This design was run with modified .lib files in place of the original ASAP7 PDK's. Gate delays, capacitances and power were changed (see the excerpt below), so these are not the results of the original ASAP7. The PDK's .lef, .gds and wire RC files are unchanged.

==> src/rtl/clock_pkg.sv <==
// clock_pkg: shared encodings and BCD limits for the digital clock time-setting logic.
//   state_t      : controller state, 3-bit encoding
//   FLD_*        : SetField codes driven to the display multiplexer
//   HOUR_MAX     : last legal BCD hour before wrap
//   MINSEC_MAX   : last legal BCD minute/second before wrap
package clock_pkg;

    typedef enum logic [2:0] {
        RUN      = 3'd0,
        SET_H    = 3'd1,
        SET_M    = 3'd2,
        SET_S    = 3'd3,
        COMMIT_H = 3'd4,
        COMMIT_M = 3'd5,
        COMMIT_S = 3'd6
    } state_t;

    localparam logic [1:0] FLD_NONE = 2'd0;
    localparam logic [1:0] FLD_HOUR = 2'd1;
    localparam logic [1:0] FLD_MIN  = 2'd2;
    localparam logic [1:0] FLD_SEC  = 2'd3;

    localparam logic [7:0] HOUR_MAX   = 8'h23;
    localparam logic [7:0] MINSEC_MAX = 8'h59;

endpackage

==> src/rtl/time_set_ctrl_if.sv <==
// time_set_ctrl_if: button, time-value, load and display signals of the time-setting controller.
//   BtnMode, BtnInc        : debounced one-cycle button pulses
//   Hour, Minute, Second   : current BCD time from the counter chain
//   EN                     : count enable to all time counters
//   LOAD_H, LOAD_M, LOAD_S : per-counter load strobes
//   DATA                   : shared BCD load value
//   SetField, Blink        : display multiplexer controls
//   master: environment side (drives buttons and time), slave: the controller
interface time_set_ctrl_if;

    logic       BtnMode;
    logic       BtnInc;
    logic [7:0] Hour;
    logic [7:0] Minute;
    logic [7:0] Second;
    logic       EN;
    logic       LOAD_H;
    logic       LOAD_M;
    logic       LOAD_S;
    logic [7:0] DATA;
    logic [1:0] SetField;
    logic       Blink;

    modport master (
        output BtnMode, BtnInc, Hour, Minute, Second,
        input  EN, LOAD_H, LOAD_M, LOAD_S, DATA, SetField, Blink
    );

    modport slave (
        input  BtnMode, BtnInc, Hour, Minute, Second,
        output EN, LOAD_H, LOAD_M, LOAD_S, DATA, SetField, Blink
    );

endinterface

==> src/rtl/bcd_inc_wrap.sv <==
// bcd_inc_wrap: combinational two-digit BCD increment with wrap to 00 past a limit.
//   value : current BCD value {tens, units}
//   max   : last legal BCD value; value >= max wraps to 8'h00
//   next  : incremented BCD value
module bcd_inc_wrap (
    input  logic [7:0] value,
    input  logic [7:0] max,
    output logic [7:0] next
);

    // Comparing with >= also recovers from any out-of-range value.
    always_comb
        next = (value >= max)         ? 8'h00 :
               (value[3:0] == 4'd9)   ? {value[7:4] + 4'd1, 4'd0} :
                                        {value[7:4], value[3:0] + 4'd1};

endmodule

==> src/rtl/time_set_ctrl.sv <==
// time_set_ctrl: freezes the clock counters, edits BCD shadow copies from button
// pulses, then writes them back one field at a time through LOAD/DATA.
//   Clk  : system clock, all state changes on posedge
//   RST  : asynchronous active-low reset
//   bus  : time_set_ctrl_if.slave (buttons, current time, EN/LOAD/DATA, SetField/Blink)
// Parameters:
//   LOAD_CYC  : cycles each LOAD_x is held high during commit (1..15)
//   TIMEOUT   : idle cycles in a SET state before the edit is abandoned
//   BLINK_DIV : cycles per Blink half-period
module time_set_ctrl
    import clock_pkg::*;
#(
    parameter int unsigned LOAD_CYC  = 2,
    parameter logic [31:0] TIMEOUT   = 32'd100_000_000,
    parameter logic [31:0] BLINK_DIV = 32'd25_000_000
) (
    input logic             Clk,
    input logic             RST,
    time_set_ctrl_if.slave  bus
);

    state_t      state;
    logic [7:0]  sh_h;
    logic [7:0]  sh_m;
    logic [7:0]  sh_s;
    logic [31:0] tcnt;
    logic [31:0] bcnt;
    logic [3:0]  lcnt;
    logic [7:0]  sel_val;
    logic [7:0]  sel_max;
    logic [7:0]  inc_val;
    logic        inc_ok;
    logic        load_last;

    // One incrementer shared by all fields, fed by the field being edited.
    always_comb begin
        sel_val   = (state == SET_H) ? sh_h : (state == SET_M) ? sh_m : sh_s;
        sel_max   = (state == SET_H) ? HOUR_MAX : MINSEC_MAX;
        inc_ok    = bus.BtnInc & ~bus.BtnMode;
        load_last = (lcnt == 4'(LOAD_CYC - 1));
    end

    bcd_inc_wrap u_inc (
        .value (sel_val),
        .max   (sel_max),
        .next  (inc_val)
    );

    always_ff @(posedge Clk or negedge RST) begin
        if (!RST) begin
            state        <= RUN;
            bus.EN       <= 1'b1;
            bus.LOAD_H   <= 1'b0;
            bus.LOAD_M   <= 1'b0;
            bus.LOAD_S   <= 1'b0;
            bus.DATA     <= 8'h00;
            bus.SetField <= FLD_NONE;
            bus.Blink    <= 1'b0;
            sh_h         <= 8'h00;
            sh_m         <= 8'h00;
            sh_s         <= 8'h00;
            tcnt         <= '0;
            bcnt         <= '0;
            lcnt         <= '0;
        end else begin
            case (state)
                RUN: begin
                    if (bus.BtnMode) begin
                        sh_h         <= bus.Hour;
                        sh_m         <= bus.Minute;
                        sh_s         <= bus.Second;
                        state        <= SET_H;
                        bus.EN       <= 1'b0;
                        bus.SetField <= FLD_HOUR;
                        bus.Blink    <= 1'b1;
                        tcnt         <= '0;
                        bcnt         <= '0;
                    end
                end
                SET_H, SET_M, SET_S: begin
                    // An increment restarts a fully visible half-period.
                    if (inc_ok) begin
                        bus.Blink <= 1'b1;
                        bcnt      <= '0;
                    end else if (bcnt == BLINK_DIV - 32'd1) begin
                        bus.Blink <= ~bus.Blink;
                        bcnt      <= '0;
                    end else begin
                        bcnt <= bcnt + 32'd1;
                    end
                    tcnt <= (bus.BtnMode | bus.BtnInc) ? '0 : tcnt + 32'd1;
                    if (bus.BtnMode) begin
                        if (state == SET_H) begin
                            state        <= SET_M;
                            bus.SetField <= FLD_MIN;
                        end else if (state == SET_M) begin
                            state        <= SET_S;
                            bus.SetField <= FLD_SEC;
                        end else begin
                            state        <= COMMIT_H;
                            bus.SetField <= FLD_NONE;
                            bus.Blink    <= 1'b0;
                            bus.LOAD_H   <= 1'b1;
                            bus.DATA     <= sh_h;
                            lcnt         <= '0;
                        end
                    end else if (inc_ok) begin
                        if (state == SET_H) sh_h <= inc_val;
                        if (state == SET_M) sh_m <= inc_val;
                        if (state == SET_S) sh_s <= inc_val;
                    end else if (tcnt == TIMEOUT - 32'd1) begin
                        // Abandon the edit; counters resume from their frozen value.
                        state        <= RUN;
                        bus.EN       <= 1'b1;
                        bus.SetField <= FLD_NONE;
                        bus.Blink    <= 1'b0;
                    end
                end
                COMMIT_H, COMMIT_M, COMMIT_S: begin
                    // Strobe hand-over happens on one edge: no gap, no overlap.
                    if (load_last) begin
                        lcnt <= '0;
                        if (state == COMMIT_H) begin
                            state      <= COMMIT_M;
                            bus.LOAD_H <= 1'b0;
                            bus.LOAD_M <= 1'b1;
                            bus.DATA   <= sh_m;
                        end else if (state == COMMIT_M) begin
                            state      <= COMMIT_S;
                            bus.LOAD_M <= 1'b0;
                            bus.LOAD_S <= 1'b1;
                            bus.DATA   <= sh_s;
                        end else begin
                            state      <= RUN;
                            bus.LOAD_S <= 1'b0;
                            bus.EN     <= 1'b1;
                        end
                    end else begin
                        lcnt <= lcnt + 4'd1;
                    end
                end
                default: state <= RUN;
            endcase
        end
    end

endmodule

==> src/flat_wrapper.sv <==
// flat-port wrapper written by rule: the top's interface ports become plain ports
module time_set_ctrl_flat import clock_pkg::*;
#(
    parameter int unsigned LOAD_CYC  = 2,
    parameter logic [31:0] TIMEOUT   = 32'd100_000_000,
    parameter logic [31:0] BLINK_DIV = 32'd25_000_000
)
  (Clk, RST, bus_BtnMode, bus_BtnInc, bus_Hour, bus_Minute, bus_Second, bus_EN, bus_LOAD_H, bus_LOAD_M, bus_LOAD_S, bus_DATA, bus_SetField, bus_Blink);
  time_set_ctrl_if bus_i ();
  input logic Clk;
  input logic RST;
  input wire logic [$bits(bus_i.BtnMode)-1:0] bus_BtnMode;
  input wire logic [$bits(bus_i.BtnInc)-1:0] bus_BtnInc;
  input wire logic [$bits(bus_i.Hour)-1:0] bus_Hour;
  input wire logic [$bits(bus_i.Minute)-1:0] bus_Minute;
  input wire logic [$bits(bus_i.Second)-1:0] bus_Second;
  output wire logic [$bits(bus_i.EN)-1:0] bus_EN;
  output wire logic [$bits(bus_i.LOAD_H)-1:0] bus_LOAD_H;
  output wire logic [$bits(bus_i.LOAD_M)-1:0] bus_LOAD_M;
  output wire logic [$bits(bus_i.LOAD_S)-1:0] bus_LOAD_S;
  output wire logic [$bits(bus_i.DATA)-1:0] bus_DATA;
  output wire logic [$bits(bus_i.SetField)-1:0] bus_SetField;
  output wire logic [$bits(bus_i.Blink)-1:0] bus_Blink;
  assign bus_i.BtnMode = bus_BtnMode;
  assign bus_i.BtnInc = bus_BtnInc;
  assign bus_i.Hour = bus_Hour;
  assign bus_i.Minute = bus_Minute;
  assign bus_i.Second = bus_Second;
  assign bus_EN = bus_i.EN;
  assign bus_LOAD_H = bus_i.LOAD_H;
  assign bus_LOAD_M = bus_i.LOAD_M;
  assign bus_LOAD_S = bus_i.LOAD_S;
  assign bus_DATA = bus_i.DATA;
  assign bus_SetField = bus_i.SetField;
  assign bus_Blink = bus_i.Blink;
  time_set_ctrl #(.LOAD_CYC(LOAD_CYC), .TIMEOUT(TIMEOUT), .BLINK_DIV(BLINK_DIV)) u_core (.Clk(Clk), .RST(RST), .bus(bus_i));
endmodule
==> config.mk <==
export PLATFORM = asap7
export DESIGN_NAME = time_set_ctrl_flat
export DESIGN_NICKNAME = d
export VERILOG_FILES = /design/src/rtl/clock_pkg.sv /design/src/rtl/time_set_ctrl_if.sv /design/src/rtl/bcd_inc_wrap.sv /design/src/rtl/time_set_ctrl.sv /design/src/flat_wrapper.sv
export SDC_FILE = /design/constraint.sdc
export NUM_CORES = 1
export LEC_CHECK = 0
export BUFFER_PORTS_ARGS = -buffer_cell BUFx3_ASAP7_75t_R
export CORE_ASPECT_RATIO = 0.8
export CORE_UTILIZATION = 50
export CORNER = TC
export CTS_BUF_LIST = BUFx4_ASAP7_75t_R BUFx8_ASAP7_75t_R
export DETAILED_ROUTE_END_ITERATION = 10
export PLACE_DENSITY = 0.72
export SLEW_MARGIN = 20
export SYNTH_ARGS = -nofsm -noshare
export SYNTH_HDL_FRONTEND = slang
export SYNTH_SLANG_ARGS = --single-unit
export TC_NLDM_LIB_FILES = /design/modified/asap7sc7p5t_AO_RVT_TT_nldm_211120.lib /design/modified/asap7sc7p5t_INVBUF_RVT_TT_nldm_220122.lib /design/modified/asap7sc7p5t_OA_RVT_TT_nldm_211120.lib /design/modified/asap7sc7p5t_SIMPLE_RVT_TT_nldm_211120.lib /design/modified/asap7sc7p5t_SEQ_RVT_TT_nldm_220123.lib
export TNS_END_PERCENT = 20
==> constraint.sdc <==
# times in ps, capacitances in fF
create_clock -name Clk -period 430 [get_ports Clk]
set_clock_uncertainty 5 [all_clocks]
set_input_delay 21.5 -clock Clk [delete_from_list [all_inputs] [get_ports Clk]]
set_output_delay 21.5 -clock Clk [all_outputs]
set_load 10 [all_outputs]
==> asap7_excerpts/config.mk <==
# Some lines of asap7/config.mk
# A value set with ?= is a default, which the design's own settings replace.
export DONT_USE_CELLS          = *x1p*_ASAP7* *xp*_ASAP7*
export DONT_USE_CELLS          += SDF* ICG*
export IO_PLACER_H             ?= M4
export IO_PLACER_V             ?= M5
export PLACE_DENSITY ?= 0.60
export MIN_ROUTING_LAYER       ?= M2
export MIN_CLK_ROUTING_LAYER   ?= M4
export MAX_ROUTING_LAYER       ?= M7
==> asap7_excerpts/tech.lef <==
# Some lines of asap7/lef/asap7_tech_1x_201209.lef
LAYER M2
  TYPE ROUTING ;
  DIRECTION HORIZONTAL ;
  WIDTH 0.018 ;
  PITCH 0.045 0.036 ;
END M2
LAYER M3
  TYPE ROUTING ;
  DIRECTION VERTICAL ;
  PITCH 0.036 ;
  WIDTH 0.018 ;
END M3
LAYER M4
  TYPE ROUTING ;
  DIRECTION HORIZONTAL ;
  PITCH 0.048 ;
  WIDTH 0.024 ;
END M4
LAYER M5
  TYPE ROUTING ;
  DIRECTION VERTICAL ;
  PITCH 0.048 ;
  WIDTH 0.024 ;
END M5
LAYER M6
  TYPE ROUTING ;
  DIRECTION HORIZONTAL ;
  PITCH 0.064 ;
  WIDTH 0.032 ;
END M6
LAYER M7
  TYPE ROUTING ;
  DIRECTION VERTICAL ;
  PITCH 0.064 ;
  WIDTH 0.032 ;
  TYPE ROUTING ;
  DIRECTION VERTICAL ;
END M7
# Some lines of asap7/lef/asap7sc7p5t_28_R_1x_220121a.lef
SITE asap7sc7p5t
  CLASS CORE ;
  SIZE 0.054 BY 0.270 ;
END asap7sc7p5t
==> asap7_excerpts/setRC.tcl <==
# Some lines of asap7/setRC.tcl
# kohm/um and fF/um, for estimates until the routed wires are extracted.
set_layer_rc -layer M2 -resistance 4.62311E-02 -capacitance 1.84542E-01
set_layer_rc -layer M3 -resistance 3.63251E-02 -capacitance 1.53955E-01
set_layer_rc -layer M4 -resistance 2.03083E-02 -capacitance 1.89434E-01
set_layer_rc -layer M5 -resistance 1.93005E-02 -capacitance 1.71593E-01
set_layer_rc -layer M6 -resistance 1.18619E-02 -capacitance 1.76146E-01
set_layer_rc -layer M7 -resistance 1.25311E-02 -capacitance 1.47030E-01
set_wire_rc -signal -resistance 3.23151E-02 -capacitance 1.73323E-01
set_wire_rc -clock -resistance 5.13971E-02 -capacitance 1.44549E-01
==> asap7_excerpts/modified/cells.lib <==
/* Modified .lib (not the original ASAP7 values) */
/* An excerpt, not the whole library; the values are the modified ones that the flow read. It holds,
   for a selection of cell families, the type with the most instances after synthesis (run 1). It
   also covers part of the worst setup path after layout (run 1). Delay tables are given for some
   arcs of that path, cut to the rows and columns near its slews and loads. Where several tables fit
   an arc's edges, the slowest sets its delay; tables that set no delay on this path are left out.
   The other tables are samples, cut to their first index points. All files have the units and
   conditions of the first. Everything else is left out. */
/* /design/modified/asap7sc7p5t_AO_RVT_TT_nldm_211120.lib (modified) */
library (asap7sc7p5t_AO_RVT_TT_nldm_211120) {
  delay_model : table_lookup;
  capacitive_load_unit (1,ff);
  leakage_power_unit : "1pW";
  time_unit : "1ps";
  voltage_unit : "1V";
  nom_voltage : 0.7;
  lu_table_template (delay_template_7x7_x1) {
    variable_1 : input_net_transition;
    variable_2 : total_output_net_capacitance;
  }
  power_lut_template (power_template_7x7_x1) {
    variable_1 : input_transition_time;
    variable_2 : total_output_net_capacitance;
  }
  cell (AO21x1_ASAP7_75t_R) {
    area : 0.08748;
    leakage_power () {
      value : 156.52;
    }
    pin (Y) {
      direction : output;
      function : "(A1 * A2) + (B)";
      timing () {
        related_pin : "B";
        timing_sense : positive_unate;
        timing_type : combinational;
        when : "(!A1 * A2)";
        cell_fall (delay_template_7x7_x1) {
          index_1 ("40, 80");
          index_2 ("1.44, 2.88");
          values ( \
            "36.8864, 43.0479", \
            "44.1919, 50.5469" \
          );
        }
      }
      internal_power () {
        related_pin : "B";
        when : "(!A1 * !A2)";
        rise_power (power_template_7x7_x1) {
          index_1 ("5, 10, 20");
          index_2 ("0.72, 1.44, 2.88");
          values ( \
            "0.0919755, 0.0956647, 0.098685", \
            "0.0881899, 0.0916707, 0.094802", \
            "0.0844808, 0.0874143, 0.0913658" \
          );
        }
      }
    }
    pin (A1) {
      direction : input;
      capacitance : 0.528224;
    }
    pin (A2) {
      direction : input;
      capacitance : 0.541519;
    }
    pin (B) {
      direction : input;
      capacitance : 0.5422;
    }
  }
}
/* /design/modified/asap7sc7p5t_INVBUF_RVT_TT_nldm_220122.lib (modified) */
library (asap7sc7p5t_INVBUF_RVT_TT_nldm_211120) {
  lu_table_template (delay_template_7x7_x1) {
    variable_1 : input_net_transition;
    variable_2 : total_output_net_capacitance;
  }
  cell (BUFx2_ASAP7_75t_R) {
    area : 0.0729;
    leakage_power () {
      value : 193.725;
    }
    pin (Y) {
      direction : output;
      function : "A";
      timing () {
        related_pin : "A";
        timing_sense : positive_unate;
        timing_type : combinational;
        cell_rise (delay_template_7x7_x1) {
          index_1 ("5, 10");
          index_2 ("1.44, 2.88, 5.76");
          values ( \
            "17.8247, 21.3145, 27.6032", \
            "19.6957, 23.1122, 29.5161" \
          );
        }
      }
    }
    pin (A) {
      direction : input;
      capacitance : 0.416738;
    }
  }
  cell (INVx1_ASAP7_75t_R) {
    area : 0.04374;
    leakage_power () {
      value : 41.4386;
    }
    pin (Y) {
      direction : output;
      function : "!A";
      timing () {
        related_pin : "A";
        timing_sense : negative_unate;
        timing_type : combinational;
        cell_fall (delay_template_7x7_x1) {
          index_1 ("20, 40, 80, 160");
          index_2 ("5.76, 11.52");
          values ( \
            "32.9594, 55.2148", \
            "41.7083, 63.8494", \
            "56.0996, 80.9631", \
            "75.8367, 109.634" \
          );
        }
      }
    }
    pin (A) {
      direction : input;
      capacitance : 0.464946;
    }
  }
}
/* /design/modified/asap7sc7p5t_OA_RVT_TT_nldm_211120.lib (modified) */
library (asap7sc7p5t_OA_RVT_TT_nldm_211120) {
  lu_table_template (delay_template_7x7_x1) {
    variable_1 : input_net_transition;
    variable_2 : total_output_net_capacitance;
  }
  power_lut_template (power_template_7x7_x1) {
    variable_1 : input_transition_time;
    variable_2 : total_output_net_capacitance;
  }
  cell (OA21x2_ASAP7_75t_R) {
    area : 0.10206;
    leakage_power () {
      value : 165.374;
    }
    pin (Y) {
      direction : output;
      function : "(A1 * B) + (A2 * B)";
      timing () {
        related_pin : "A1";
        timing_sense : positive_unate;
        timing_type : combinational;
        cell_rise (delay_template_7x7_x1) {
          index_1 ("5, 10, 20");
          index_2 ("1.44, 2.88, 5.76");
          values ( \
            "19.5625, 22.9828, 28.9194", \
            "20.973, 24.391, 30.3202", \
            "24.0431, 27.4092, 33.3489" \
          );
        }
      }
      internal_power () {
        related_pin : "B";
        when : "(!A1 * A2)";
        rise_power (power_template_7x7_x1) {
          index_1 ("5, 10, 20");
          index_2 ("1.44, 2.88");
          values ( \
            "0.0875323, 0.0917623", \
            "0.0856662, 0.0897687", \
            "0.0835574, 0.0854566" \
          );
        }
      }
    }
    pin (A1) {
      direction : input;
      capacitance : 0.560231;
    }
    pin (A2) {
      direction : input;
      capacitance : 0.59074;
    }
    pin (B) {
      direction : input;
      capacitance : 0.578381;
    }
  }
}
/* /design/modified/asap7sc7p5t_SIMPLE_RVT_TT_nldm_211120.lib (modified) */
library (asap7sc7p5t_SIMPLE_RVT_TT_nldm_211120) {
  lu_table_template (delay_template_7x7_x1) {
    variable_1 : input_net_transition;
    variable_2 : total_output_net_capacitance;
  }
  cell (AND2x2_ASAP7_75t_R) {
    area : 0.08748;
    pin (Y) {
      direction : output;
      function : "(A * B)";
      timing () {
        related_pin : "B";
        timing_sense : positive_unate;
        timing_type : combinational;
        cell_rise (delay_template_7x7_x1) {
          index_1 ("10, 20");
          index_2 ("1.44, 2.88, 5.76");
          values ( \
            "22.5149, 26.3727, 33.0822", \
            "25.7764, 29.6057, 36.3351" \
          );
        }
      }
    }
    pin (A) {
      direction : input;
      capacitance : 0.449493;
    }
    pin (B) {
      direction : input;
      capacitance : 0.489479;
    }
  }
  cell (AND3x1_ASAP7_75t_R) {
    area : 0.08748;
    leakage_power () {
      value : 116.882;
    }
    pin (Y) {
      direction : output;
      function : "(A * B * C)";
    }
    pin (A) {
      direction : input;
      capacitance : 0.548472;
    }
    pin (B) {
      direction : input;
      capacitance : 0.514304;
    }
    pin (C) {
      direction : input;
      capacitance : 0.51363;
    }
  }
  cell (NAND2x1_ASAP7_75t_R) {
    area : 0.08748;
    leakage_power () {
      value : 118.606;
    }
    pin (Y) {
      direction : output;
      function : "(!A) + (!B)";
      timing () {
        related_pin : "A";
        timing_sense : negative_unate;
        timing_type : combinational;
        cell_rise (delay_template_7x7_x1) {
          index_1 ("5, 10");
          index_2 ("0.72, 1.44, 2.88");
          values ( \
            "10.5846, 13.6081, 19.5053", \
            "12.3343, 15.4571, 21.3345" \
          );
        }
      }
    }
    pin (A) {
      direction : input;
      capacitance : 0.831754;
    }
    pin (B) {
      direction : input;
      capacitance : 0.831878;
    }
  }
  cell (NOR2x1_ASAP7_75t_R) {
    area : 0.08748;
    leakage_power () {
      value : 100.937;
    }
    pin (Y) {
      direction : output;
      function : "(!A * !B)";
      timing () {
        related_pin : "A";
        timing_sense : negative_unate;
        timing_type : combinational;
        cell_rise (delay_template_7x7_x1) {
          index_1 ("5, 10");
          index_2 ("0.72, 1.44, 2.88");
          values ( \
            "12.5348, 16.324, 23.7889", \
            "14.5655, 18.3847, 25.8884" \
          );
        }
      }
    }
    pin (A) {
      direction : input;
      capacitance : 1.01137;
    }
    pin (B) {
      direction : input;
      capacitance : 1.02735;
    }
  }
  cell (OR3x1_ASAP7_75t_R) {
    area : 0.08748;
    leakage_power () {
      value : 116.568;
    }
    pin (Y) {
      direction : output;
      function : "(A) + (B) + (C)";
      timing () {
        related_pin : "C";
        timing_sense : positive_unate;
        timing_type : combinational;
        cell_fall (delay_template_7x7_x1) {
          index_1 ("10, 20, 40");
          index_2 ("1.44, 2.88, 5.76");
          values ( \
            "33.9776, 40.1658, 50.8388", \
            "36.1445, 42.3071, 53.0149", \
            "40.0167, 46.222, 56.8996" \
          );
        }
      }
    }
    pin (A) {
      direction : input;
      capacitance : 0.443632;
    }
    pin (B) {
      direction : input;
      capacitance : 0.414797;
    }
    pin (C) {
      direction : input;
      capacitance : 0.415011;
    }
  }
  cell (OR4x1_ASAP7_75t_R) {
    area : 0.10206;
    pin (Y) {
      direction : output;
      function : "(A) + (B) + (C) + (D)";
      timing () {
        related_pin : "D";
        timing_sense : positive_unate;
        timing_type : combinational;
        cell_fall (delay_template_7x7_x1) {
          index_1 ("20, 40");
          index_2 ("0.72, 1.44");
          values ( \
            "41.131, 45.3732", \
            "44.6796, 48.9095" \
          );
        }
      }
    }
    pin (A) {
      direction : input;
      capacitance : 0.447131;
    }
    pin (B) {
      direction : input;
      capacitance : 0.413891;
    }
    pin (C) {
      direction : input;
      capacitance : 0.410833;
    }
    pin (D) {
      direction : input;
      capacitance : 0.425424;
    }
  }
  cell (TIEHIx1_ASAP7_75t_R) {
    area : 0.04374;
    leakage_power () {
      value : 0.640088;
    }
    pin (H) {
      direction : output;
      function : "1";
    }
  }
  cell (XOR2x2_ASAP7_75t_R) {
    area : 0.16038;
    leakage_power () {
      value : 337.406;
    }
    pin (Y) {
      direction : output;
      function : "(A * !B) + (!A * B)";
      timing () {
        related_pin : "B";
        timing_sense : negative_unate;
        timing_type : combinational;
        when : "A";
        cell_rise (delay_template_7x7_x1) {
          index_1 ("5, 10, 20");
          index_2 ("1.44, 2.88, 5.76");
          values ( \
            "45.5483, 50.8547, 59.976", \
            "47.9849, 53.2917, 62.3776", \
            "52.8352, 58.1413, 67.2542" \
          );
        }
      }
    }
    pin (A) {
      direction : input;
      capacitance : 0.73667;
    }
    pin (B) {
      direction : input;
      capacitance : 0.777625;
    }
  }
}
/* /design/modified/asap7sc7p5t_SEQ_RVT_TT_nldm_220123.lib (modified) */
library (asap7sc7p5t_SEQ_RVT_TT_nldm_220123) {
  lu_table_template (delay_template_7x7) {
    variable_1 : input_net_transition;
    variable_2 : total_output_net_capacitance;
  }
  power_lut_template (passive_power_template_7x1) {
    variable_1 : input_transition_time;
  }
  cell (DFFASRHQNx1_ASAP7_75t_R) {
    area : 0.37908;
    leakage_power () {
      value : 308.754;
    }
    pin (QN) {
      direction : output;
      function : "IQN";
      timing () {
        related_pin : "CLK";
        timing_sense : non_unate;
        timing_type : rising_edge;
        cell_rise (delay_template_7x7) {
          index_1 ("10, 20, 40, 80");
          index_2 ("1.44, 2.88, 5.76");
          values ( \
            "76.2362, 87.4168, 105.898", \
            "80.6545, 91.823, 110.298", \
            "87.9423, 99.1251, 117.605", \
            "98.2945, 109.477, 127.958" \
          );
        }
      }
    }
    pin (CLK) {
      direction : input;
      capacitance : 0.402722;
      internal_power () {
        when : "(!D * !RESETN * !SETN * !QN)";
        rise_power (passive_power_template_7x1) {
          index_1 ("5, 10, 20");
          values ( \
            "0.18157, 0.179593, 0.176275" \
          );
        }
      }
    }
    pin (D) {
      direction : input;
      capacitance : 0.488661;
    }
    pin (RESETN) {
      direction : input;
      capacitance : 0.643617;
    }
    pin (SETN) {
      direction : input;
      capacitance : 0.939122;
    }
    ff (IQN,IQNN) {
      clear : "!SETN";
      clocked_on : "CLK";
      next_state : "!D";
      preset : "!RESETN";
    }
  }
}
The following results are with the modified .lib, not the original.
=== Yosys cells after proc, flatten, opt, wreduce, memory -nomap -nowiden ===
Cells that the tools add are included.

* Add/subtract/negate cells: 5
* Magnitude comparators: 1
* Equality and inequality tests: 28
* Mux-type cells: 81
* Bitwise logic cells: 5
* Reductions and logical operators: 19

{| class="wikitable"
|+ Operator list
! operator !! number
|-
| 2-to-1 mux 8 bit || 22
|-
| 2-to-1 mux 32 bit || 4
|-
| one-hot mux 32 bit (2 select lines) || 2
|-
| adder 32 x 1 -> 32 bit (second input constant) || 2
|-
| one-hot mux 8 bit (2 select lines) || 4
|-
| == test 32 x 25 -> 1 bit (second input constant) || 1
|-
| == test 32 x 27 -> 1 bit (second input constant) || 1
|-
| 2-to-1 mux 3 bit || 9
|-
| 2-to-1 mux 1 bit || 23
|-
| 2-to-1 mux 4 bit || 4
|-
| != test 2 bit (second input constant) || 8
|-
| AND reduction 5 bit || 3
|-
| != test 2 x 1 -> 1 bit (second input constant) || 7
|-
| adder 4 x 1 -> 4 bit (second input constant) || 3
|-
| 2-to-1 mux 2 bit || 6
|-
| AND reduction 4 bit || 3
|-
| AND reduction 6 bit || 2
|-
| == test 3 bit (second input constant) || 3
|-
| one-hot mux 3 bit (3 select lines) || 1
|-
| greater-or-equal comparator 8 bit || 1
|-
| one-hot mux 4 bit (2 select lines) || 1
|-
| AND reduction 8 bit || 1
|-
| 2-to-1 mux 7 bit || 1
|-
| == test 3 x 2 -> 1 bit (second input constant) || 2
|-
| other kinds (18) || 25
|}

* Register bits: 110
* Input port bits: 28
* Logic and storage cells: 153

=== Logic depth before layout (Yosys ltp) ===
Gate-level depths: netlist (run 1).

* Depth in word-level cells: 10
* Mapped depth: 10
* Mapped depth without buffers: 7

=== Modules after synthesis ===
From an unflattened synthesis (run 1), not the netlist that was laid out.

* Cell total of the unflattened synthesis: 782
* Area total of the unflattened synthesis: 106.128 µm²

{| class="wikitable"
|+ Modules (own cells, without submodules)
! module !! times used !! cells each !! area each (µm²) !! seq. area each (µm²)
|-
| time_set_ctrl || 1 || 718 || 99.465 || 41.699
|-
| bcd_inc_wrap || 1 || 64 || 6.663 || 0.000
|}

=== Worst setup path after synthesis (run 1) ===
No wires, ideal clock.

* Path kind: register -> register
* Start point: register u_core.tcnt[1]
* End point: register u_core.tcnt[29]
* Library setup time: 37.4 ps
* Arrival time: 446.3 ps
* Required time: 387.6 ps
* Slack: -58.7 ps
* Cell stages (with the launch flop): 10
* Path buffers: 2
* Period minus slack after synthesis: 488.7 ps
* Cells stage by stage: DFFASRHQNx1 -> OR5x1 -> OR5x1 -> BUFx3 -> OR4x1 -> OR2x2 -> BUFx3 -> OR4x1 -> OR5x1 -> AOI21x1

* Longest elaborated chain between the ends: 3

{| class="wikitable"
|+ Ends and longest elaborated chain
! what !! RTL line !! RTL
|-
| from (decl) || time_set_ctrl.sv:26 || <nowiki>logic [31:0] tcnt;</nowiki>
|-
| from (signal assigned) || time_set_ctrl.sv:91 || <nowiki>tcnt <= (bus.BtnMode | bus.BtnInc) ? '0 : tcnt + 32'd1;</nowiki>
|-
| adder 32 x 1 -> 32 bit || time_set_ctrl.sv:91 ||
|-
| 2-to-1 mux 32 bit || time_set_ctrl.sv:91 ||
|-
| one-hot mux 32 bit (2 select lines) || time_set_ctrl.sv:66 || <nowiki>case (state)</nowiki>
|}

No other way between the ends.
A chain may end at the register's enable or synchronous reset.

=== Worst setup path after layout (run 1) ===
* Start point: register u_core.state[2]
* End point: register u_core.bcnt[26]

* Longest elaborated chain between the ends: 4
* Elaborated cells between the ends (all ways): 9

{| class="wikitable"
|+ Ends and longest elaborated chain
! what !! RTL line !! RTL
|-
| from (decl) || time_set_ctrl.sv:22 || <nowiki>state_t state;</nowiki>
|-
| from (signal assigned) || time_set_ctrl.sv:51 || <nowiki>state <= RUN;</nowiki>
|-
| from (signal assigned) || time_set_ctrl.sv:72 || <nowiki>state <= SET_H;</nowiki>
|-
| from (signal assigned) || time_set_ctrl.sv:94 || <nowiki>state <= SET_M;</nowiki>
|-
| == test 3 x 2 -> 1 bit or == test 3 x 1 -> 1 bit (tied branches) || time_set_ctrl.sv:66 ||
|-
| OR reduction 3 bit || time_set_ctrl.sv:66 ||
|-
| nonzero test 2 bit (no source line) || n/a ||
|-
| AND reduction 2 bit (no source line) || n/a ||
|-
| to (signal assigned) || time_set_ctrl.sv:89 || <nowiki>bcnt <= bcnt + 32'd1;</nowiki>
|-
| to (decl) || time_set_ctrl.sv:27 || <nowiki>logic [31:0] bcnt;</nowiki>
|}

Several ways; a longest one is shown, not always the timed one.

=== Use of the excerpt's cells after synthesis (run 1) ===
{| class="wikitable"
|+ Cells by type
! cell type !! number !! area (µm²)
|-
| DFFASRHQNx1 || 110 || 41.699
|-
| AO21x1 || 66 || 5.774
|-
| INVx1 || 59 || 2.581
|-
| BUFx2 || 54 || 3.937
|-
| NAND2x1 || 49 || 4.287
|-
| OA21x2 || 48 || 4.899
|-
| OR3x1 || 46 || 4.024
|-
| OR4x1 || 30 || 3.062
|-
| AND3x1 || 29 || 2.537
|-
| AND2x2 || 26 || 2.274
|-
| NOR2x1 || 21 || 1.837
|-
| XOR2x2 || 9 || 1.443
|-
| TIEHIx1 || 1 || 0.044
|-
| other types (20) || 180 || 21.812
|-
| all cells || 728 || 100.208
|}

=== Cell delays on the worst setup path of the routed design (run 1) ===
Loads are pin plus wire capacitance. Wire resistance can move a delay away from a plain table lookup.

* Path kind: register -> register
* Clock arrival at the launching flip-flop: 67.3 ps

{| class="wikitable"
|+ Arcs
! cell type !! timing arc !! transitions !! input wire delay (ps) !! input transition (ps) !! fanout !! load capacitance (fF) !! arc delay (ps) !! output arrival (ps)
|-
| DFFASRHQNx1 || CLK to QN || rise to rise || 0.0 || 30.7 || 3 || 2.09 || 89.5 || 156.8
|-
| INVx1 || A to Y || rise to fall || 0.2 || 42.8 || 10 || 7.53 || 49.1 || 206.0
|-
| AO21x1 || B to Y || fall to fall || 0.7 || 70.9 || 3 || 2.23 || 45.8 || 252.6
|-
| OR3x1 || A to Y || fall to fall || 0.4 || 24.8 || 6 || 4.01 || 45.9 || 298.9
|-
| OR3x1 || C to Y || fall to fall || 0.3 || 37.0 || 6 || 4.41 || 51.1 || 350.4
|-
| OR4x1 || D to Y || fall to fall || 0.3 || 39.5 || 1 || 0.98 || 46.1 || 396.8
|-
| XOR2x2 || B to Y || fall to rise || 0.1 || 17.3 || 1 || 0.51 || 48.1 || 445.0
|-
| AND2x2 || B to Y || rise to rise || 0.0 || 13.2 || 1 || 0.59 || 21.3 || 466.3
|}

* Arrival time: 466.3 ps
* Required time: 474.5 ps
* Slack: 8.1 ps

The following results are with the modified .lib, not the original.
==> summary.md, run 1 <==
| Metric | Value |
|---|---|
| Status | `complete, no violations` |
| CP max stage cell | `DFFASRHQNx1` |
| RSZ-0062 raised after global routing | `yes` |
| Final-stage net count | `slightly below 1,000` |
| Leak | `105 nW` |
| Crit path cell chain | `INVx1, AO21x1, OR3x1, OR3x1, OR4x1, XOR2x2, AND2x2` |
| Grt ovf | `0` |
| Dpl hpwl | `1600 microns` |
| First-pass GRT wire length | `about 3500 microns` |
| Routability congestion estimate | `0.586` |
| Tot Pwr | `0.00120 W` |
| Largest fanout on the critical path | `10` |
| Comb pwr share | `66.0%` |
| Routed Wire Length | `roughly 2200 microns` |
| CP arrival | `466 ps` |
| Measured slew at the worst slew-check pin | `223 ps` |
| Switching Share | `a little under three fifths` |
| Post-route ant nets | `0` |
| Fin crit share | `approximately 98%` |
| Clock Latency Late Sink | `69 ps` |
| Ys async rst share | `100%` |
| Mapped cell area | `100 sq um` |
| Die X | `about 18 microns` |
| CTS tree | `done` |
| Max_cap viols | `0` |
| Avg WL per Cell | `2.09 microns` |
| Via density | `approximately 7.5` |
| Achievable frequency | `around 2.4 GHz` |
| Ys flop type | `DFFASRHQNx1` |
| CTS root buf | `BUFx4` |
| Clk buf depth | `2` |
| Final Max Tran Viols | `0` |
| Mean post-synth cell area | `0.138 sq um` |
| Share of cells above drive strength 1 | `32.5%` |
| Reg power frac | `roughly a quarter` |
| Core box area | `about 200 sq um` |
| Io pins | `between 40 and 50` |
| Worst vdd ir | `4.75 mV` |
| Clock power share | `around 10%` |
| Hold Crit Class | `input pin to async pin` |
| Total number of vias | `7,923` |
| Inserted Diodes | `0` |
| Worst-path clk slew | `31 ps` |
| DIE AREA | `261 sq um` |
| Most used cell, CP | `OR3x1` |
| DRC Markers | `0` |
| CTS Buf Count | `9` |
| Final hold vios | `0` |
| Worst setup SP type | `register` |
| Post-synthesis sequential area ratio | `a little over two fifths` |
| Setup TNS | `0 ps` |
| GR Util All Layers | `10.4%` |
| Initial drt markers | `222` |
| Number of synthesized register bits | `110` |
| Class of the most critical setup path | `register to register` |
| Relative slew slack | `30.5%` |
| Cells after Synth | `728` |
| Synth-to-Final Area Change | `18.7%` |
| WP data required | `474 ps` |
| Crit path largest cell delay | `between 80 and 90 ps` |
| Port bufs | `42` |
| Yosys cell types | `33` |
| Min Clock Period, post-route | `roughly 420 ps` |
| # rows | `46` |
| Die height | `14.7 microns` |
| H-tree depth | `3` |
| Pin count of the biggest net entering global routing | `50` |
| PwrDens | `~10,000 nW/um^2` |
| Clock Sinks | `110` |
| Yosys warns | `1` |
| Initial Util | `between 50% and 60%` |
| Internal | `0.000534 W` |
| Vias in the first global route | `7,214` |
| Nature of the critical path endpoint | `register` |
| Final core occ | `60.7%` |
| Switching Power | `0.000661 W` |
| DR pass1 iterations | `4` |
| Final Setup Violations | `0` |
==> metrics by stage <==
stage,std cells,worst slack [ps],cell area (sq um),hold WS [ps]
after floorplan,837,-34.2,105,-18.4
after global placement,966,15.3,112,33.3
after detailed placement,966,3.52,112,36.2
after CTS,1050,0.711,118,0.227
after global routing,1056,-2.32,119,1.08
final,1056,8.15,119,4.25
==> logic make-up after synthesis <==
kind of cell	count (synthesis)	synth area share, %
other	1	0.0436
xor gates and xnor gates	16	2.56
and+or+nand+nor	257	23.7
DFF	110	41.6
buffers and inverters	116	6.82
AOI/OAI and AO/OA	228	25.2
==> repair_timing <==
item / CTS / global route
setup endpoints to repair: 0 / 54
setup buffers: 0 / 3
hold endpoints to repair: 76 / 3
gates resized for setup: 0 / 2
hold buffers: 69 / 3
==> registers in the layout, summed over array words and instances, names as in the netlist <==
signal               flops
u_core.tcnt             32
u_core.sh_s              8
u_core.bus.LOAD_S        1
u_core.bus.EN            1
u_core.lcnt              4
u_core.bus.Blink         1
u_core.bus.LOAD_M        1
u_core.bcnt             32
u_core.bus.DATA          8
u_core.bus.SetField      2
u_core.sh_m              8
u_core.state             3
u_core.bus.LOAD_H        1
u_core.sh_h              8
==> worst max-delay path: cells and delay by family, from the launching register on <==
family,cells,cell delay (ps)
buffers and inverters,1,49
DFF,1,89
and+or+nand+nor,4,164
AOI/OAI and AO/OA,1,46
xor gates and xnor gates,1,48
==> synth_stat cells, types with 2 or more instances <==
| cell type | n | share of area [%] |
|---|---|---|
| XNOR2x2 | 7 | 1.1 |
| OR2x2 | 25 | 2.2 |
| OR5x1 | 8 | 0.93 |
| AND2x2 | 26 | 2.3 |
| OA211x2 | 9 | 1.0 |
| AO32x1 | 13 | 1.5 |
| BUFx2 | 54 | 3.9 |
| NAND2x1 | 49 | 4.3 |
| OAI22x1 | 3 | 0.44 |
| AO21x1 | 66 | 5.8 |
| AND3x1 | 29 | 2.5 |
| XOR2x2 | 9 | 1.4 |
| AOI211x1 | 2 | 0.35 |
| NOR3x1 | 4 | 0.64 |
| AO31x2 | 2 | 0.47 |
| AO221x1 | 2 | 0.29 |
| OA21x2 | 48 | 4.9 |
| AOI22x1 | 22 | 3.2 |
| AND4x1 | 14 | 1.4 |
| DFFASRHQNx1 | 110 | 42 |
| AOI21x1 | 28 | 3.3 |
| BUFx3 | 2 | 0.17 |
| OAI21x1 | 30 | 3.5 |
| AND5x1 | 5 | 0.58 |
| INVx1 | 59 | 2.6 |
| NOR2x1 | 21 | 1.8 |
| OR4x1 | 30 | 3.1 |
| OR3x1 | 46 | 4.0 |
==> cell usage in the layout (no fill, tap or decap), drive strengths merged, types with 3 or more instances in the layout <==
| master | n |
|---|---|
| NOR2 | 21 |
| OR2 | 25 |
| AND5 | 5 |
| DFFASRHQN | 110 |
| NAND2 | 49 |
| AND3 | 29 |
| AO32 | 13 |
| TIEHI | 110 |
| AO21 | 66 |
| OR4 | 30 |
| OAI21 | 30 |
| XOR2 | 9 |
| OR3 | 46 |
| NOR3 | 4 |
| OA21 | 48 |
| OA211 | 9 |
| AND2 | 26 |
| AOI21 | 28 |
| AOI22 | 22 |
| INV | 63 |
| XNOR2 | 7 |
| BUF | 180 |
| AND4 | 14 |
| OR5 | 8 |
| OAI22 | 3 |
==> power by group through the flow <==
stage	Sequential (W)	Combinational [W]	Clock, W
after floorplan	0.000279	0.000646	0
after global placement	0.000291	0.000750	0
after detailed placement	0.000292	0.000761	0
after CTS	0.000287	0.000778	0.000119
after global routing	0.000292	0.000830	0.000127
final	0.000288	0.000790	0.000118
==> per-layer routing <==
metal / global-route usage, % / routed length [microns]
M2: 26.5 / 877
M3: 20.0 / 1040
M4: 2.82 / 249
M5: 1.61 / 35
M6: 0 / 0
M7: 0 / 0
==> final cells by class <==
type                       instances  area [sq um]
clock inverter                     4         0.350
multi-input combinational        501          51.7
inverter                          59          2.58
timing repair buffer             169          14.0
tap                               92          2.68
clock buffer                      11          1.12
fill                            1005          76.9
tie                              110          4.81
sequential                       110          41.7
==> final timing paths <==
path	startpoint	endpoint	slack, ps	cells past startpoint
worst max-delay path	u_core.state[2]	u_core.bcnt[26]	8	7
worst min-delay path	RST	u_core.bus.EN	4	5
worst max register to register	u_core.state[2]	u_core.bcnt[26]	8	7
worst min register to register	u_core.bus.Blink	u_core.bus.Blink	66	1
max in group asynchronous	RST	u_core.bus.DATA[7]	319	5
min in group Clk	bus_Hour[3]	u_core.sh_h[3]	5	5
(Power assumes the default switching activity.)
==> run 2, diff against run 1 <==
==> constraint.sdc (replaced) <==
# times in ps, capacitances in fF
create_clock -name Clk -period 360 [get_ports Clk]
set_clock_uncertainty 5 [all_clocks]
set_input_delay 18 -clock Clk [delete_from_list [all_inputs] [get_ports Clk]]
set_output_delay 18 -clock Clk [all_outputs]
set_load 10 [all_outputs]
The following results are with the modified .lib, not the original.
==> summary.md, run 2 (synthesis gave the netlist of run 1 again) <==
| Metric | Value |
|---|---|
| R2R Path Start | `u_core.state[1] (was u_core.state[2])` |
| Crit path cell chain | `BUFx6f, AND2x2, AO21x1, OR3x1, OR5x1, OR3x1, XOR2x2, AND2x2 (was INVx1, AO21x1, OR3x1, OR3x1, OR4x1, XOR2x2, AND2x2)` |
| Commonest non-fill, non-tap cell in the layout | `BUFx3` |
| Setup slack, reg-to-reg | `-39 ps (was 8 ps)` |
| Status | `finished, violations left (was complete, no violations)` |
| Vias in the first global route | `7,966 (was 7,214)` |
| Most Crowded Layer GR | `M2 (unchanged)` |
| GR Util All Layers | `11.3% (was 10.4%)` |
| CP max stage cell | `DFFASRHQNx1 (unchanged)` |
| Largest fanout on the critical path | `11 (was 10)` |
| Leak | `137 nW (was 105 nW)` |
| RSZ-0062 raised after global routing | `yes (unchanged)` |
| Total number of vias | `8,613 (was 7,923)` |
| Relative slew slack | `59.4% (was 30.5%)` |
| Routed Wire Length | `2420 microns (was 2210 microns)` |
| DIE AREA | `261 sq um (unchanged)` |
| Commonest cells after routing, fill and taps aside | `BUFx3, DFFASRHQNx1, TIEHIx1 (was DFFASRHQNx1, TIEHIx1, BUFx3)` |
| Final Max Tran Viols | `0 (unchanged)` |
| Tot Pwr | `0.00158 W (was 0.00120 W)` |
| Via density | `7.27 (was 7.50)` |
| DR pass1 iterations | `4 (unchanged)` |
| CP delay by family, top | `simple AND/OR/NAND/NOR gates (unchanged)` |
| Avg WL per Cell | `2.04 microns (was 2.09 microns)` |
| Nature of the critical path endpoint | `register (unchanged)` |
| Worst-path clk slew | `38 ps (was 31 ps)` |
| Final Setup Violations | `64 (was 0)` |
| Io pins | `43 (unchanged)` |
| Min Clock Period, post-route | `399 ps (was 422 ps)` |
| CTS Buf Count | `9 (unchanged)` |
| Share of cells above drive strength 1 | `41.0% (was 32.5%)` |
| FF-to-FF End | `u_core.bcnt[22] (was u_core.bcnt[26])` |
| Pin count of the biggest net entering global routing | `64 (was 50)` |
| Clock Sinks | `110 (unchanged)` |
| Largest registers | `u_core.bcnt (32), u_core.tcnt (32) (unchanged)` |
| Worst vdd ir | `5.66 mV (was 4.75 mV)` |
| Initial drt markers | `154 (was 222)` |
| Multi-input gate area | `52.3 sq um (was 51.7 sq um)` |
| Setup TNS | `-1307 ps (was 0 ps)` |
| Final setup margin | `-38.7 ps (was 8.15 ps)` |
| Clk buf depth | `2 (unchanged)` |
| Fin crit share | `111% (was 98.1%)` |
| First-pass GRT wire length | `3840 microns (was 3550 microns)` |
| Die X | `17.8 microns (unchanged)` |
| Non-Filler Instances | `1,184 (was 1,056)` |
| GR Util M4 | `3.59% (was 2.82%)` |
| CTS root buf | `BUFx4 (unchanged)` |
| Die height | `14.7 microns (unchanged)` |
| Grt ovf | `0 (unchanged)` |
| Achievable frequency | `2.51 GHz (was 2.37 GHz)` |
| Violated checks | `setup timing` |
| Post-route ant nets | `0 (unchanged)` |
| WP data required | `405 ps (was 474 ps)` |
| Fillers | `968 (was 1,005)` |
| Hold_sp | `bus_Second[2]` |
| Clock Latency Late Sink | `73 ps (was 69 ps)` |
| CP arrival | `444 ps (was 466 ps)` |
| Port bufs | `42 (unchanged)` |
| Critical Path Source | `u_core.state[1] (was u_core.state[2])` |
| Synth-to-Final Area Change | `32.0% (was 18.7%)` |
| H-tree depth | `3 (unchanged)` |
| Critical Path End | `u_core.bcnt[22] (was u_core.bcnt[26])` |
| Final hold vios | `0 (unchanged)` |
| GR Layer Usage M3 | `21.9% (was 20.0%)` |
| Seq. cell area | `41.7 sq um (unchanged)` |
| Worst Path Buf+Inv | `1 (unchanged)` |
| Measured slew at the worst slew-check pin | `130 ps (was 223 ps)` |
| PwrDens | `11,900 nW/um^2 (was 10,100 nW/um^2)` |
| Routability congestion estimate | `0.629 (was 0.586)` |
| Class of the most critical setup path | `register to register (unchanged)` |
| R2R cell count | `8 (was 7)` |
| Cell area after layout | `132 sq um (was 119 sq um)` |
| Dpl hpwl | `1760 microns (was 1600 microns)` |
| Core box area | `196 sq um (unchanged)` |
| Initial Util | `51.2% (unchanged)` |
| Placed instance count | `1,084 (was 966)` |
| Hold Crit Class | `input pin to register (was input pin to async pin)` |
| CTS tree | `done (unchanged)` |
| Crit path largest cell delay | `90 ps (about the same)` |
| Inserted Diodes | `0 (unchanged)` |
| Cell Area, Placed | `123 sq um (was 112 sq um)` |
| # rows | `46 (unchanged)` |
| Hold WS | `2.75 ps (was 4.25 ps)` |
| Worst setup SP type | `register (unchanged)` |
| Final-stage net count | `1,115 (was 988)` |
| Max_cap viols | `0 (unchanged)` |
| Critical Path Stages | `8 (was 7)` |
| M2 Track Usage GR | `27.9% (was 26.5%)` |
| DRC Markers | `0 (unchanged)` |
[run 2: changes by cell type in the layout (fill, tap and decap cells not counted), sizes merged]
cell and change:
BUF +125, CKINVDC +3
[run 2: area by class of cell]
cell class	count	area share [%]
flip-flops and latches	110	31.5
well taps	92	2.03
inverters	59	1.97
repair buffers	296	19.6
multi-input cells	501	39.5
clock buffers	9	0.694
tie cells	110	3.64
clock inverters	7	1.06
[run 2: worst min-delay path by stage]
stage,depth (start not counted),endpoint
after floorplan,0,u_core.bus.EN
after global placement,1,u_core.bcnt[19]
after detailed placement,1,u_core.bcnt[13]
after CTS,6,u_core.sh_h[1]
after global routing,6,u_core.sh_h[2]
final,6,u_core.sh_s[2]
[run 2: power breakdown]
part | internal, W | total (W) | leakage [nW] | switching [W]
Clock | 0.0000340 | 0.000160 | 2.49 | 0.000126
Sequential | 0.000268 | 0.000326 | 18.6 | 0.0000583
Combinational | 0.000418 | 0.00109 | 116 | 0.000672
[run 2: tightest hold or removal path: stages]
cell and delay [ps]:
BUFx2 15, BUFx3 16, BUFx2 18, AOI21x1 10, BUFx2 18, AOI22x1 10
[run 2: routing by layer]
metal  part of all wire [%]  routed length, microns
M2                       37                     905
M3                       48                    1160
M4                       13                     310
M5                      1.6                      38
M6                        0                       0
M7                        0                       0
[run 2: metrics by stage]
stage,utilization [%],setup slack [ps]
2_1_floorplan,-,-104
3_3_place_gp,62.7,-27.0
3_5_place_dp,62.7,-32.5
4_1_cts,67.3,-34.7
5_1_grt,67.6,-47.4
6_report,67.6,-38.7
[run 2: what timing repair did]
action / CTS / global route
pin swaps: 33 / 30
setup buffers: 5 / 2
hold endpoints to repair: 89 / 0
gates cloned: 0 / 0
endpoints found under the setup margin: 66 / 74
hold buffers: 77 / 0
